`src/rtl/bicubic_upsample_sched_if.sv`:
```
`timescale 1ns/1ps
// Bundle of the requester, core and response handshakes around the bicubic scheduler.
// The master view belongs to the scheduler; the slave view is its environment.
interface bicubic_upsample_sched_if #(
    parameter int CHANNEL_WIDTH = 8,
    parameter int NREQ          = 3,
    parameter int ID_WIDTH      = 2
);
    localparam int WIN_W = 16 * CHANNEL_WIDTH;

    // Requester side: one window slice per requester
    logic [NREQ-1:0]       req_valid;
    logic [NREQ-1:0]       req_ready;
    logic [NREQ*WIN_W-1:0] req_win;

    // Shared upsample core
    logic                  core_req_valid;
    logic                  core_req_ready;
    logic [WIN_W-1:0]      core_win;
    logic                  core_rsp_valid;
    logic                  core_rsp_ready;
    logic [WIN_W-1:0]      core_rsp_data;

    // Tagged response
    logic                  rsp_valid;
    logic                  rsp_ready;
    logic [ID_WIDTH-1:0]   rsp_id;
    logic [WIN_W-1:0]      rsp_data;
    logic [15:0]           done_cnt;

    modport master (
        input  req_valid, req_win,
        output req_ready,
        output core_req_valid, core_win, core_rsp_ready,
        input  core_req_ready, core_rsp_valid, core_rsp_data,
        output rsp_valid, rsp_id, rsp_data, done_cnt,
        input  rsp_ready
    );

    modport slave (
        output req_valid, req_win,
        input  req_ready,
        input  core_req_valid, core_win, core_rsp_ready,
        output core_req_ready, core_rsp_valid, core_rsp_data,
        input  rsp_valid, rsp_id, rsp_data, done_cnt,
        output rsp_ready
    );
endinterface

```
`src/rtl/bicubic_upsample_sched.sv`:
```
`timescale 1ns/1ps
// Round-robin scheduler time-sharing one bicubic 4x4 upsample core among NREQ window
// requesters; one transaction in flight, results returned tagged with the requester id.
module bicubic_upsample_sched #(
    parameter int CHANNEL_WIDTH = 8,
    parameter int NREQ          = 3,
    parameter int ID_WIDTH      = 2
) (
    input  logic                     clk,
    input  logic                     rst,
    bicubic_upsample_sched_if.master bus
);
    localparam int WIN_W = 16 * CHANNEL_WIDTH;

    typedef enum logic [1:0] {
        S_IDLE  = 2'd0,
        S_ISSUE = 2'd1,
        S_WAIT  = 2'd2,
        S_RESP  = 2'd3
    } state_t;

    state_t              state_q, state_d;
    logic [ID_WIDTH-1:0] ptr_q, id_q;
    logic [WIN_W-1:0]    win_q, res_q;
    logic [15:0]         done_q;

    logic                any_req;
    logic [ID_WIDTH-1:0] winner, ptr_next;
    logic [WIN_W-1:0]    win_sel;
    logic                grant, capture, complete;

    logic [NREQ-1:0]     req_ready;
    logic                core_req_valid, core_rsp_ready, rsp_valid;

    // Winner is the first requesting index at or above ptr_q, wrapping modulo NREQ.
    always_comb begin
        logic [ID_WIDTH-1:0] cand;
        // NOTE: every comb output gets a default before any branch so no latch is inferred.
        any_req = 1'b0;
        winner  = '0;
        cand    = '0;
        for (int off = 0; off < NREQ; off++) begin
            cand = ID_WIDTH'((int'(ptr_q) + off) % NREQ);
            if (!any_req && bus.req_valid[cand]) begin
                any_req = 1'b1;
                winner  = cand;
            end
        end
    end

    always_comb begin
        win_sel = '0;
        for (int i = 0; i < NREQ; i++) begin
            if (winner == ID_WIDTH'(i)) win_sel = bus.req_win[i*WIN_W +: WIN_W];
        end
    end

    assign ptr_next = (winner == ID_WIDTH'(NREQ - 1)) ? '0 : winner + ID_WIDTH'(1);

    assign grant    = (state_q == S_IDLE) && any_req;
    assign capture  = ((state_q == S_ISSUE) && bus.core_req_ready && bus.core_rsp_valid) ||
                      ((state_q == S_WAIT)  && bus.core_rsp_valid);
    assign complete = (state_q == S_RESP) && bus.rsp_ready;

    // State register
    always_ff @(posedge clk) begin
        // NOTE: sequential state uses non-blocking assignments so every flop samples pre-edge values.
        if (rst) state_q <= S_IDLE;
        else     state_q <= state_d;
    end

    // Next-state logic
    always_comb begin
        state_d = state_q;
        case (state_q)
            S_IDLE:  if (any_req) state_d = S_ISSUE;
            S_ISSUE: begin
                if (bus.core_req_ready) state_d = bus.core_rsp_valid ? S_RESP : S_WAIT;
            end
            S_WAIT:  if (bus.core_rsp_valid) state_d = S_RESP;
            S_RESP:  if (bus.rsp_ready) state_d = S_IDLE;
            default: state_d = S_IDLE;
        endcase
    end

    // Output logic
    always_comb begin
        req_ready      = '0;
        core_req_valid = 1'b0;
        core_rsp_ready = 1'b0;
        rsp_valid      = 1'b0;
        case (state_q)
            S_IDLE:  if (any_req) req_ready = NREQ'(1) << winner;
            S_ISSUE: begin
                core_req_valid = 1'b1;
                core_rsp_ready = 1'b1;
            end
            S_WAIT:  core_rsp_ready = 1'b1;
            S_RESP:  rsp_valid = 1'b1;
            default: ;
        endcase
    end

    // Window, id, result and completion counter
    always_ff @(posedge clk) begin
        // NOTE: the data registers are reset too, because core_win/rsp_data must read 0 out of reset.
        if (rst) begin
            ptr_q  <= '0;
            id_q   <= '0;
            win_q  <= '0;
            res_q  <= '0;
            done_q <= '0;
        end else begin
            if (grant) begin
                win_q <= win_sel;
                id_q  <= winner;
                ptr_q <= ptr_next;
            end
            if (capture)  res_q  <= bus.core_rsp_data;
            if (complete) done_q <= done_q + 16'd1;
        end
    end

    assign bus.req_ready      = req_ready;
    assign bus.core_req_valid = core_req_valid;
    assign bus.core_rsp_ready = core_rsp_ready;
    assign bus.core_win       = win_q;
    assign bus.rsp_valid      = rsp_valid;
    assign bus.rsp_id         = id_q;
    assign bus.rsp_data       = res_q;
    assign bus.done_cnt       = done_q;

    a_grant_onehot: assert property (@(posedge clk) disable iff (rst) $onehot0(req_ready));

    a_resp_hold: assert property (@(posedge clk) disable iff (rst)
        (state_q == S_RESP && !bus.rsp_ready) |=>
        (state_q == S_RESP && $stable(res_q) && $stable(id_q)));
endmodule
```
`src/flat_wrapper.sv`:
```
// flat-port wrapper written by rule: the top's interface ports become plain ports
module bicubic_upsample_sched_flat 
#(
    parameter int CHANNEL_WIDTH = 8,
    parameter int NREQ          = 3,
    parameter int ID_WIDTH      = 2
)
  (clk, rst, bus_req_valid, bus_req_win, bus_req_ready, bus_core_req_valid, bus_core_win, bus_core_rsp_ready, bus_core_req_ready, bus_core_rsp_valid, bus_core_rsp_data, bus_rsp_valid, bus_rsp_id, bus_rsp_data, bus_done_cnt, bus_rsp_ready);
  bicubic_upsample_sched_if #(.CHANNEL_WIDTH(CHANNEL_WIDTH), .NREQ(NREQ), .ID_WIDTH(ID_WIDTH)) bus_i ();
  input  logic clk;
  input  logic rst;
  input wire logic [$bits(bus_i.req_valid)-1:0] bus_req_valid;
  input wire logic [$bits(bus_i.req_win)-1:0] bus_req_win;
  output wire logic [$bits(bus_i.req_ready)-1:0] bus_req_ready;
  output wire logic [$bits(bus_i.core_req_valid)-1:0] bus_core_req_valid;
  output wire logic [$bits(bus_i.core_win)-1:0] bus_core_win;
  output wire logic [$bits(bus_i.core_rsp_ready)-1:0] bus_core_rsp_ready;
  input wire logic [$bits(bus_i.core_req_ready)-1:0] bus_core_req_ready;
  input wire logic [$bits(bus_i.core_rsp_valid)-1:0] bus_core_rsp_valid;
  input wire logic [$bits(bus_i.core_rsp_data)-1:0] bus_core_rsp_data;
  output wire logic [$bits(bus_i.rsp_valid)-1:0] bus_rsp_valid;
  output wire logic [$bits(bus_i.rsp_id)-1:0] bus_rsp_id;
  output wire logic [$bits(bus_i.rsp_data)-1:0] bus_rsp_data;
  output wire logic [$bits(bus_i.done_cnt)-1:0] bus_done_cnt;
  input wire logic [$bits(bus_i.rsp_ready)-1:0] bus_rsp_ready;
  assign bus_i.req_valid = bus_req_valid;
  assign bus_i.req_win = bus_req_win;
  assign bus_req_ready = bus_i.req_ready;
  assign bus_core_req_valid = bus_i.core_req_valid;
  assign bus_core_win = bus_i.core_win;
  assign bus_core_rsp_ready = bus_i.core_rsp_ready;
  assign bus_i.core_req_ready = bus_core_req_ready;
  assign bus_i.core_rsp_valid = bus_core_rsp_valid;
  assign bus_i.core_rsp_data = bus_core_rsp_data;
  assign bus_rsp_valid = bus_i.rsp_valid;
  assign bus_rsp_id = bus_i.rsp_id;
  assign bus_rsp_data = bus_i.rsp_data;
  assign bus_done_cnt = bus_i.done_cnt;
  assign bus_i.rsp_ready = bus_rsp_ready;
  bicubic_upsample_sched #(.CHANNEL_WIDTH(CHANNEL_WIDTH), .NREQ(NREQ), .ID_WIDTH(ID_WIDTH)) u_core (.clk(clk), .rst(rst), .bus(bus_i));
endmodule
```
`config.mk`:
```
export PLATFORM = ihp-sg13g2
export DESIGN_NAME = bicubic_upsample_sched_flat
export DESIGN_NICKNAME = d
export VERILOG_FILES = /design/src/rtl/bicubic_upsample_sched_if.sv /design/src/rtl/bicubic_upsample_sched.sv /design/src/flat_wrapper.sv
export SDC_FILE = /design/constraint.sdc
export NUM_CORES = 1
export LEC_CHECK = 0
export ABC_AREA = 1
export BUFFER_PORTS_ARGS = -buffer_cell sg13g2_buf_4
export CAP_MARGIN = 20
export CORE_MARGIN = 35
export CORE_UTILIZATION = 43
export DETAILED_ROUTE_END_ITERATION = 10
export GPL_ROUTABILITY_DRIVEN = 0
export PLACE_DENSITY = 0.87
export SETUP_SLACK_MARGIN = 0.5
export SLEW_MARGIN = 10
export SYNTH_ARGS = -nofsm -noshare
export SYNTH_HDL_FRONTEND = slang
export SYNTH_SLANG_ARGS = --single-unit
```
`constraint.sdc`:
```
create_clock -name clk -period 1.34 [get_ports clk]
set_input_delay 0.067 -clock clk [delete_from_list [all_inputs] [get_ports clk]]
set_output_delay 0.067 -clock clk [all_outputs]
set_load 0.02 [all_outputs]
```
==> key figures, run 1 <==
Clock tree
  – CTS Sinks: 277
  – Num CTS Buffers: 44
  – Root Buffer: buf_8
  – Clk slew on worst S/H paths: 0.03 ns
  – Skew-Pair Late Insertion Delay: 0.33 ns
  – Clock tree from TritonCTS: built
  – Clk buf depth: 3
  – H-tree Lvls: 3

Power and ir drop
  – Total leakage power: 1070 nW
  – Tot Pwr: 66.5 mW
  – Worst ir drop on vdd: 21.1 mV
  – Cell Pwr Density: 1210 mW/mm^2

Timing
  – Measured slew at the worst slew-check pin: 0.281 ns
  – Max-fanout violation count: 0
  – Fin Hold WS: 0.0563 ns
  – Final hold viol count: 0
  – Setup_tns: -96.88 ns
  – Tmin final: 2.16 ns
  – Final Worst Setup Slack: -0.820 ns
  – Final Max Slew Viols: 0
  – Final worst clock skew: 0.0211 ns
  – Unrepaired setup endpoints after global routing: yes
  – Final Setup Violations: 167
  – Fmax: 463 MHz
  – Relative max-transition margin: 88.8%
  – Fin crit share: 161%

Global route
  – First-pass GRT wire length: 216 mm
  – Tot GR Track Use: 20.7%
  – Vias in the first global route: 21478
  – Antenna violations before repair: 0
  – Grt ovf: 0
  – Largest net degree at the start of global routing: 9

Synthesis
  – Synth area leader: dfrbpq_1
  – Synthesis Warnings: 1
  – Mapped Cells: 1695
  – Share of the synthesized area in the top cell type: 53.2%
  – Syn avg cell area: 15.1 um^2
  – Mapped cell area: 0.0255 mm^2
  – Flops & latches, synth: 277
  – Sequential-to-total area share from yosys stat: 53.2%
  – Cells taking the most area after synthesis: dfrbpq_1, a21oi_1, nor2b_1
  – Post-synth cell types: 25

Routing
  – Routed wire length: 192 mm
  – Routed Antenna Nets: 0
  – Metal3 WL post-DR: 78.0 mm
  – # DRC: 0
  – Detailed-route vias per instance: 7.31
  – Mean routed wirelength per cell: 57.4 um
  – Metal2 Routed Length: 75.2 mm
  – WL Metal4: 34.2 mm
  – Iteration count of the initial detailed-routing pass: 5
  – Top Layer Used: Metal5
  – 1st-iter DRT viols: 3683
  – Vias: 24482

Cells and area
  – Number of fill cells: 795
  – Ant diodes: 0
  – Layout cell share with drive strength beyond 1: 49.0%
  – Nets@finish: 3867
  – Post-route cell area: 0.0548 mm^2
  – Non-Filler Instances: 3351
  – Area delta synth->final: 115%

Setup path
  – Top delay family on crit path: simple AND/OR/NAND/NOR gates
  – Worst path bufs/invs: 8
  – Worst R2R Start: u_core.bus.rsp_id[0]
  – CP max stage cell: dfrbpq_2
  – R2r endpoint: u_core.bus.core_win[111]
  – FF-to-FF setup slack: -0.82 ns
  – Worst path depth: 19
  – Cells on worst reg2reg path: 19
  – Cell with the most instances on the worst path: buf_16
  – Crit path DAT: 2.31 ns
  – Cell chain of the critical path: inv_2, nor2_2, inv_2, nand2_2, nor2_2, nor3_2, nand2b_1, nor2b_1, nand2_1, nand2_2, inv_4, buf_8, buf_16, buf_16, buf_16, buf_8, nor2b_2, nor3_2, a21oi_1
  – Setup crit end kind: flop
  – Worst Setup Start Kind: flop
  – Critical Path RT: 1.49 ns
  – Critical path launch point: u_core.bus.rsp_id[0]
  – Type of the worst setup path: flop to flop
  – Worst setup endpoint: u_core.bus.core_win[111]
  – Critical-path maximum fanout: 5
  – Worst path max stage delay: 0.21 ns

Floorplan
  – Tap Cells: 0
  – Die height: 314 um
  – Die area: 0.0984 mm^2
  – Initial Util: 44.0%
  – Width of the die: 314 um
  – Row cnt: 63
  – CORE AREA: 0.0580 mm^2
  – Io pins: 800

Placed design
  – Number of port buffers: 799
  – Placed inst area: 0.0413 mm^2
  – Placed insts: 2935
  – HPWL Detailed: 101 mm

Status
  – Status: finished, violations left
  – Failing checks: setup timing

Flow run
  – Max-Cap Viols: 0

Min path
  – Worst min path class: input pin to flop
tightest hold or removal path, delay by kind of cell:
kind | cells | cell delay [ns]
simple gates | 2 | 0.15
buf+inv | 1 | 0.06
compound gates | 1 | 0.06
cells in the mapped netlist:
cell type,n
nand3_1,8
nor2b_2,1
buf_16,2
nand2b_2,1
a21oi_1,264
nor2b_1,260
and2_1,2
nand4_1,2
a22oi_1,2
o21ai_1,260
inv_1,157
nand2_1,145
nand2b_1,2
nor2_2,4
nor2_1,28
nor3_1,143
buf_4,4
dfrbpq_1,277
buf_2,35
a221oi_1,1
xor2_1,1
nor3_2,2
tiehi,1
nand2_2,1
buf_1,92
what timing repair did:
item	CTS	global route
setup buffers	82	34
endpoints found under the setup margin	280	287
gates resized for setup	498	369
pin swaps	65	117
hold buffers	249	1
endpoints found under the hold margin	252	1
flip-flops by register name, summed over array words and instances (netlist names):
register	cells
u_core.state_q	2
u_core.bus.rsp_id	2
u_core.bus.done_cnt	16
u_core.bus.rsp_data	128
u_core.bus.core_win	128
u_core.ptr_q	1
metrics by stage:
step	utilization, %	setup WS [ns]
2_1_floorplan	-	-0.0895
3_3_place_gp	71.3	-0.248
3_5_place_dp	71.3	-0.789
4_1_cts	89.7	-0.335
5_1_grt	94.6	-0.877
6_report	94.6	-0.820
cells in the final DEF, fill, tap and decap left out, types with 8 or more instances in the layout:
cell	Yosys	final
nor2_2	4	17
buf_16	2	134
nor3_1	143	31
buf_8	0	87
nand2_1	145	43
nand2_2	1	103
dlygate4sd3_1	0	250
nor2b_2	1	173
o21ai_1	260	260
nor3_2	2	114
a21oi_1	264	138
nor2b_1	260	88
dfrbpq_1	277	272
nor2_1	28	15
buf_1	92	170
tiehi	1	277
a21oi_2	0	126
buf_2	35	55
nand3_1	8	8
buf_4	4	817
inv_1	157	148
how the worst min path moves through the flow:
stage / from / end / slack [ns] / cells past startpoint
5_1_grt: bus_core_rsp_data[122] / u_core.bus.rsp_data[122] / 0.03 / 3
3_5_place_dp: rst / u_core.bus.done_cnt[12] / 0.23 / 2
3_3_place_gp: rst / u_core.bus.done_cnt[12] / 0.23 / 2
2_1_floorplan: bus_req_win[111] / u_core.bus.core_win[111] / 0.17 / 2
4_1_cts: bus_core_rsp_data[66] / u_core.bus.rsp_data[66] / 0.003 / 3
6_report: bus_req_win[276] / u_core.bus.core_win[20] / 0.06 / 4
cell type report:
class	count	area [um^2]	area share, %
Clock buffer	50	2050	3.74
Multi-Input combinational cell	1127	12500	22.8
Timing Repair Buffer	1463	23800	43.3
Inverter	157	916	1.67
Sequential cell	277	13600	24.8
Tie cell	277	2010	3.67
logic make-up (layout without fill, tap and decap cells):
kind of cell | Yosys count | after routing | synth area share, %
AOI/OAI and AO/OA | 527 | 527 | 18.8
buffers and inverters | 290 | 1670 | 7.79
other | 1 | 277 | 0.0284
DFF | 277 | 277 | 53.2
xor gates and xnor gates | 1 | 1 | 0.0569
and+or+nand+nor | 599 | 599 | 20.2
metal layers:
metal	track usage [%]	vias up
Metal1	-	8853
Metal2	46.9	11944
Metal3	31.8	3403
Metal4	4.95	282
Metal5	0.865	-
where the power goes:
| group | switching, mW | internal, mW | total, mW |
|---|---|---|---|
| registers | 2.09 | 15.6 | 17.7 |
| logic | 20.1 | 20.7 | 40.8 |
| clock network | 3.13 | 4.88 | 8.01 |
(Power assumes the default switching activity.)
==> run 2: changes to the inputs <==
--- a/config.mk
+++ b/config.mk
@@ -13,6 +13,7 @@
 export DETAILED_ROUTE_END_ITERATION = 10
 export GPL_ROUTABILITY_DRIVEN = 0
 export PLACE_DENSITY = 0.87
+export REMOVE_ABC_BUFFERS = 1
 export SETUP_SLACK_MARGIN = 0.5
 export SLEW_MARGIN = 10
 export SYNTH_ARGS = -nofsm -noshare
==> run 2 against run 1 <==
Against the previous run:
- total power down 3.8%
- clock power is 1% lower
- cell area is 1.5% lower
- the run still ends with setup timing unresolved
- critical endpoint is now u_core.bus.core_win[53]
- largest cell class unchanged
- first-iteration DRC count increased by 9.7%
- maximum frequency rose by 20%
==> key figures, run 2 (synthesized netlist as in run 1, its figures left out) <==
Status
  – Status: finished, violations left
  – Failing checks: setup timing

Routing
  – Routed wire length: 189 mm
  – Mean routed wirelength per cell: 57.2 um
  – 1st-iter DRT viols: 4041
  – Vias: 24040
  – Detailed-route vias per instance: 7.28
  – Iteration count of the initial detailed-routing pass: 6
  – Routed Antenna Nets: 0
  – # DRC: 0

Setup path
  – Cell with the most instances on the worst path: nor2_2
  – CP max stage cell: dfrbpq_2
  – Critical-path maximum fanout: 8
  – Type of the worst setup path: flop to flop
  – Worst Setup Start Kind: flop
  – Cell chain of the critical path: inv_1, nor2_2, inv_2, nand2_2, nor2_2, nor3_2, buf_1, nand3_1, inv_1, nor2_2, nand2_2, inv_4, buf_16, buf_2, buf_8, buf_8, nor2b_1, nor3_2, a21oi_1
  – Crit path DAT: 1.94 ns
  – Worst path max stage delay: 0.20 ns
  – Critical Path RT: 1.48 ns
  – Cells on worst reg2reg path: 19
  – Setup crit end kind: flop

Timing
  – Relative max-transition margin: 86.1%
  – Unrepaired setup endpoints after global routing: yes
  – Final Worst Setup Slack: -0.467 ns
  – Max-fanout violation count: 0
  – Final worst clock skew: 0.0151 ns
  – Fmax: 553 MHz
  – Final Setup Violations: 187
  – Measured slew at the worst slew-check pin: 0.349 ns
  – Tmin final: 1.81 ns
  – Final hold viol count: 0
  – Final Max Slew Viols: 0
  – Fin crit share: 135%
  – Setup_tns: -45.27 ns

Floorplan
  – Die height: 314 um
  – Width of the die: 314 um
  – Row cnt: 63
  – CORE AREA: 0.0580 mm^2
  – Tap Cells: 0
  – Initial Util: 44.0%
  – Io pins: 800
  – Die area: 0.0984 mm^2

Global route
  – Grt ovf: 0
  – Antenna violations before repair: 0
  – Vias in the first global route: 20977
  – Tot GR Track Use: 20.4%
  – First-pass GRT wire length: 214 mm
  – Largest net degree at the start of global routing: 9

Clock tree
  – CTS Sinks: 277
  – Clk buf depth: 3
  – Root Buffer: buf_8
  – Skew-Pair Late Insertion Delay: 0.32 ns
  – Clock tree from TritonCTS: built
  – Num CTS Buffers: 44
  – H-tree Lvls: 3
  – Clk slew on worst S/H paths: 0.03 ns

Cells and area
  – Area of the multi-input gates: 0.0125 mm^2
  – Final design utilization: 93.2%
  – Layout cell share with drive strength beyond 1: 49.4%
  – Reg area: 0.0136 mm^2
  – Most frequent cells in the layout: buf_4, tiehi, dfrbpq_1
  – Ant diodes: 0
  – Area delta synth->final: 112%
  – Nets@finish: 3817
  – Commonest non-fill, non-tap cell in the layout: buf_4
  – Number of fill cells: 930

Power and ir drop
  – Worst ir drop on vdd: 37.0 mV
  – Total leakage power: 1090 nW
  – Tot Pwr: 64.0 mW
  – Cell Pwr Density: 1190 mW/mm^2

Min path
  – WHS Path Cells: 3
  – Worst min path class: input pin to flop

Flow run
  – Max-Cap Viols: 0

Placed design
  – Number of port buffers: 799
  – HPWL Detailed: 101 mm
[run 2: cell type report]
class                   count  share of cell area [%]
flip-flops and latches    277                    25.1
inverters                 157                    1.62
clock buffers              50                    3.80
repair buffers           1413                    42.5
tie cells                 277                    3.72
multi-input cells        1127                    23.2
[run 2: layer usage]
layer   share of wire [%]  routed length (um)  GRT usage, %
Metal2                 38               71700          46.7
Metal3                 41               77700          31.6
Metal4                 19               35200          4.36
Metal5                2.2                4110         0.831
[run 2: per-stage QoR]
stage | setup WS [ns] | hold WS [ns] | cell area [um^2] | cells
floorplan | -7.67 | 0.120 | 26400 | 1838
global placement | -0.313 | 0.243 | 41200 | 2940
detailed placement | -0.355 | 0.245 | 41200 | 2940
CTS | -0.337 | 0.00116 | 50600 | 3258
global route | -0.556 | 0.00408 | 54000 | 3301
finish | -0.467 | 0.0308 | 54000 | 3301
[run 2: what timing repair did]
action	in CTS	in global routing
setup buffers	35	42
resized for setup	427	436
pin swaps	67	147
endpoints found under the hold margin	234	1
setup endpoints to repair	280	287
hold buffers	233	1
[run 2: worst paths after layout]
| kind | startpoint | slack (ns) | to |
|---|---|---|---|
| worst max-delay path | u_core.bus.rsp_id[0] | -0.47 | u_core.bus.core_win[53] |
| worst min-delay path | bus_core_rsp_data[95] | 0.03 | u_core.bus.rsp_data[95] |
| worst max register to register | u_core.bus.rsp_id[0] | -0.47 | u_core.bus.core_win[53] |
| worst min register to register | u_core.bus.rsp_data[69] | 0.30 | u_core.bus.rsp_data[69] |
[run 2: critical path: cells and delay by family (launching register included)]
kind / cells / cell delay [ns]
buffers and inverters: 9 / 0.66
and+or+nand+nor: 9 / 0.63
AOI/OAI and AO/OA: 1 / 0.16
DFF: 1 / 0.20
[run 2: power by group]
| part | total (mW) | internal (mW) | switching, mW |
|---|---|---|---|
| clock network | 7.91 | 4.88 | 3.04 |
| registers | 17.6 | 15.6 | 2.03 |
| logic | 38.4 | 19.0 | 19.4 |
==> run 3: changes to the inputs <==
--- a/config.mk
+++ b/config.mk
@@ -9,10 +9,10 @@
 export BUFFER_PORTS_ARGS = -buffer_cell sg13g2_buf_4
 export CAP_MARGIN = 20
 export CORE_MARGIN = 35
-export CORE_UTILIZATION = 43
+export CORE_UTILIZATION = 48
 export DETAILED_ROUTE_END_ITERATION = 10
 export GPL_ROUTABILITY_DRIVEN = 0
-export PLACE_DENSITY = 0.87
+export PLACE_DENSITY = 0.91
 export REMOVE_ABC_BUFFERS = 1
 export SETUP_SLACK_MARGIN = 0.5
 export SLEW_MARGIN = 10
==> constraint.sdc (replaced) <==
create_clock -name clk -period 2 [get_ports clk]
set_input_delay 0.1 -clock clk [delete_from_list [all_inputs] [get_ports clk]]
set_output_delay 0.1 -clock clk [all_outputs]
set_load 0.02 [all_outputs]
==> run 3 against run 2 <==
Against the previous run:
- the flow still finishes with violations (setup timing)
- flip-flop and latch count stayed put
- wire length is 3.0% lower
- via count is 1.3% lower
- largest cell class unchanged
==> key figures, run 3 (synthesized netlist as in run 1, its figures left out) <==
Routing
  – Iteration count of the initial detailed-routing pass: 7
  – Mean routed wirelength per cell: 57.5 um
  – Detailed-route vias per instance: 7.45
  – Vias: 23718
  – Metal2 Routed Length: 68.0 mm
  – # DRC: 0
  – Metal3 WL post-DR: 75.1 mm
  – Routed Antenna Nets: 0
  – Routed wire length: 183 mm
  – 1st-iter DRT viols: 3790
  – WL Metal4: 35.8 mm

Placed design
  – HPWL Detailed: 99.0 mm
  – Placed insts: 2850
  – Number of port buffers: 799
  – Pre-CTS setup slack: 0.186 ns
  – Placed inst area: 0.0397 mm^2

Cells and area
  – Area delta synth->final: 97.8%
  – Most frequent cells in the layout: buf_4, tiehi, dfrbpq_1
  – Commonest non-fill, non-tap cell in the layout: buf_4
  – Non-Filler Instances: 3183
  – Layout cell share with drive strength beyond 1: 45.4%
  – Ant diodes: 0
  – Nets@finish: 3699
  – Post-route cell area: 0.0505 mm^2

Clock tree
  – Skew-Pair Late Insertion Delay: 0.32 ns
  – Num CTS Buffers: 44
  – Clk buf depth: 3
  – Root Buffer: buf_8
  – Clk slew on worst S/H paths: 0.03 ns
  – Clock tree from TritonCTS: built
  – CTS Sinks: 277
  – H-tree Lvls: 3

Global route
  – Vias in the first global route: 20719
  – Antenna violations before repair: 0
  – Tot GR Track Use: 22.2%
  – Grt ovf: 0
  – Largest net degree at the start of global routing: 9
  – First-pass GRT wire length: 212 mm

Setup path
  – Cell chain of the critical path: inv_2, nor2_2, nor2_2, nand2_2, nand3_1, buf_1, nand3_1, inv_1, nor2_2, nand2_2, inv_2, buf_8, buf_8, buf_16, buf_16, buf_8, nor2b_1, nor3_1, a21oi_1
  – Setup crit end kind: flop
  – Worst Setup Start Kind: flop
  – Type of the worst setup path: flop to flop
  – Worst path bufs/invs: 9
  – R2r endpoint: u_core.bus.core_win[14]
  – Worst path max stage delay: 0.21 ns
  – Crit path DAT: 2.26 ns
  – Worst R2R Start: u_core.bus.rsp_id[0]
  – Cells on worst reg2reg path: 19
  – Top delay family on crit path: simple AND/OR/NAND/NOR gates
  – Critical path launch point: u_core.bus.rsp_id[0]
  – Critical Path RT: 2.18 ns
  – Worst setup endpoint: u_core.bus.core_win[14]
  – Critical-path maximum fanout: 8
  – Worst path depth: 19
  – CP max stage cell: dfrbpq_2
  – FF-to-FF setup slack: -0.08 ns

Status
  – Status: finished, violations left
  – Failing checks: setup timing

Timing
  – Final worst clock skew: 0.0111 ns
  – Relative max-transition margin: 86.7%
  – Final Max Slew Viols: 0
  – Tmin final: 2.08 ns
  – Measured slew at the worst slew-check pin: 0.333 ns
  – Fin crit share: 104%
  – Setup_tns: -0.300 ns
  – Final Worst Setup Slack: -0.0846 ns
  – Final Setup Violations: 13
  – Fmax: 480 MHz
  – Max-fanout violation count: 0
  – Final hold viol count: 0
  – Unrepaired setup endpoints after global routing: yes

Power and ir drop
  – Part of the power in registers: 29.3%
  – Total leakage power: 888 nW
  – Cell Pwr Density: 798 mW/mm^2
  – Worst ir drop on vdd: 29.2 mV
  – Clk pwr share: 13.2%
  – Logic pwr share: 57.4%
  – Net Sw Frac: 39.0%
  – Net Sw Power: 15.7 mW
  – Int Pwr: 24.6 mW

Floorplan
  – Row cnt: 60
  – Io pins: 800
  – Die area: 0.0904 mm^2
  – Die height: 301 um
  – Initial Util: 48.9%
  – Tap Cells: 0
  – CORE AREA: 0.0523 mm^2
  – Width of the die: 301 um

Min path
  – Worst min path class: input pin to flop

Flow run
  – Max-Cap Viols: 0
-- run 3: worst min path at each step --
stage	slack (ns)	start	depth (start not counted)	endpoint
2_1_floorplan	0.15	rst	1	u_core.ptr_q[0]
3_3_place_gp	0.26	rst	2	u_core.bus.rsp_id[1]
3_5_place_dp	0.26	rst	2	u_core.bus.rsp_id[1]
4_1_cts	0.0004	bus_core_rsp_data[4]	3	u_core.bus.rsp_data[4]
5_1_grt	-0.02	bus_core_rsp_data[117]	3	u_core.bus.rsp_data[117]
6_report	0.009	bus_core_rsp_data[117]	3	u_core.bus.rsp_data[117]
-- run 3: worst reg2reg max path, delay by kind of cell (launching register included) --
kind | cells | stage delay, ns
buf+inv | 9 | 0.72
compound gates | 1 | 0.15
flops | 1 | 0.21
simple gates | 9 | 0.89
-- run 3: per-stage QoR --
step                      util (%)  total power [mW]  hold WS (ns)
after global routing          96.6              40.6       -0.0234
after global placement        76.1              23.1         0.257
final                         96.6              40.3       0.00926
after floorplan                  -              14.1         0.153
after detailed placement      76.1              23.6         0.258
after CTS                     93.5              35.0      0.000394
-- run 3: power groups by stage --
stage,clock (mW),sequential (mW),combinational (mW)
after floorplan,0,10.6,3.52
after global placement,0,11.3,11.9
after detailed placement,0,11.3,12.3
after CTS,4.99,11.3,18.7
after global routing,5.39,11.8,23.4
final,5.33,11.8,23.1
-- run 3: routing by layer --
metal / GRT usage [%] / vias to the layer above / part of all wire [%]
Metal5: 1.16 / - / 2.3
Metal2: 49.7 / 11377 / 37
Metal1: - / 8511 / -
Metal3: 33.9 / 3536 / 41
Metal4: 6.03 / 294 / 20
-- run 3: what timing repair did --
item	in CTS	in global routing
gates resized for setup	476	247
setup buffers	64	24
hold buffers	190	5
endpoints found under the hold margin	192	5
endpoints found under the setup margin	156	225
pin swaps	86	59
-- run 3: area by class of cell --
cell class / count / area [um^2]
Multi-Input combinational cell: 1127 / 12000
Fill cell: 636 / 1770
Timing Repair Buffer: 1295 / 19900
Clock buffer: 50 / 2050
Sequential cell: 277 / 13600
Inverter: 157 / 884
Tie cell: 277 / 2010
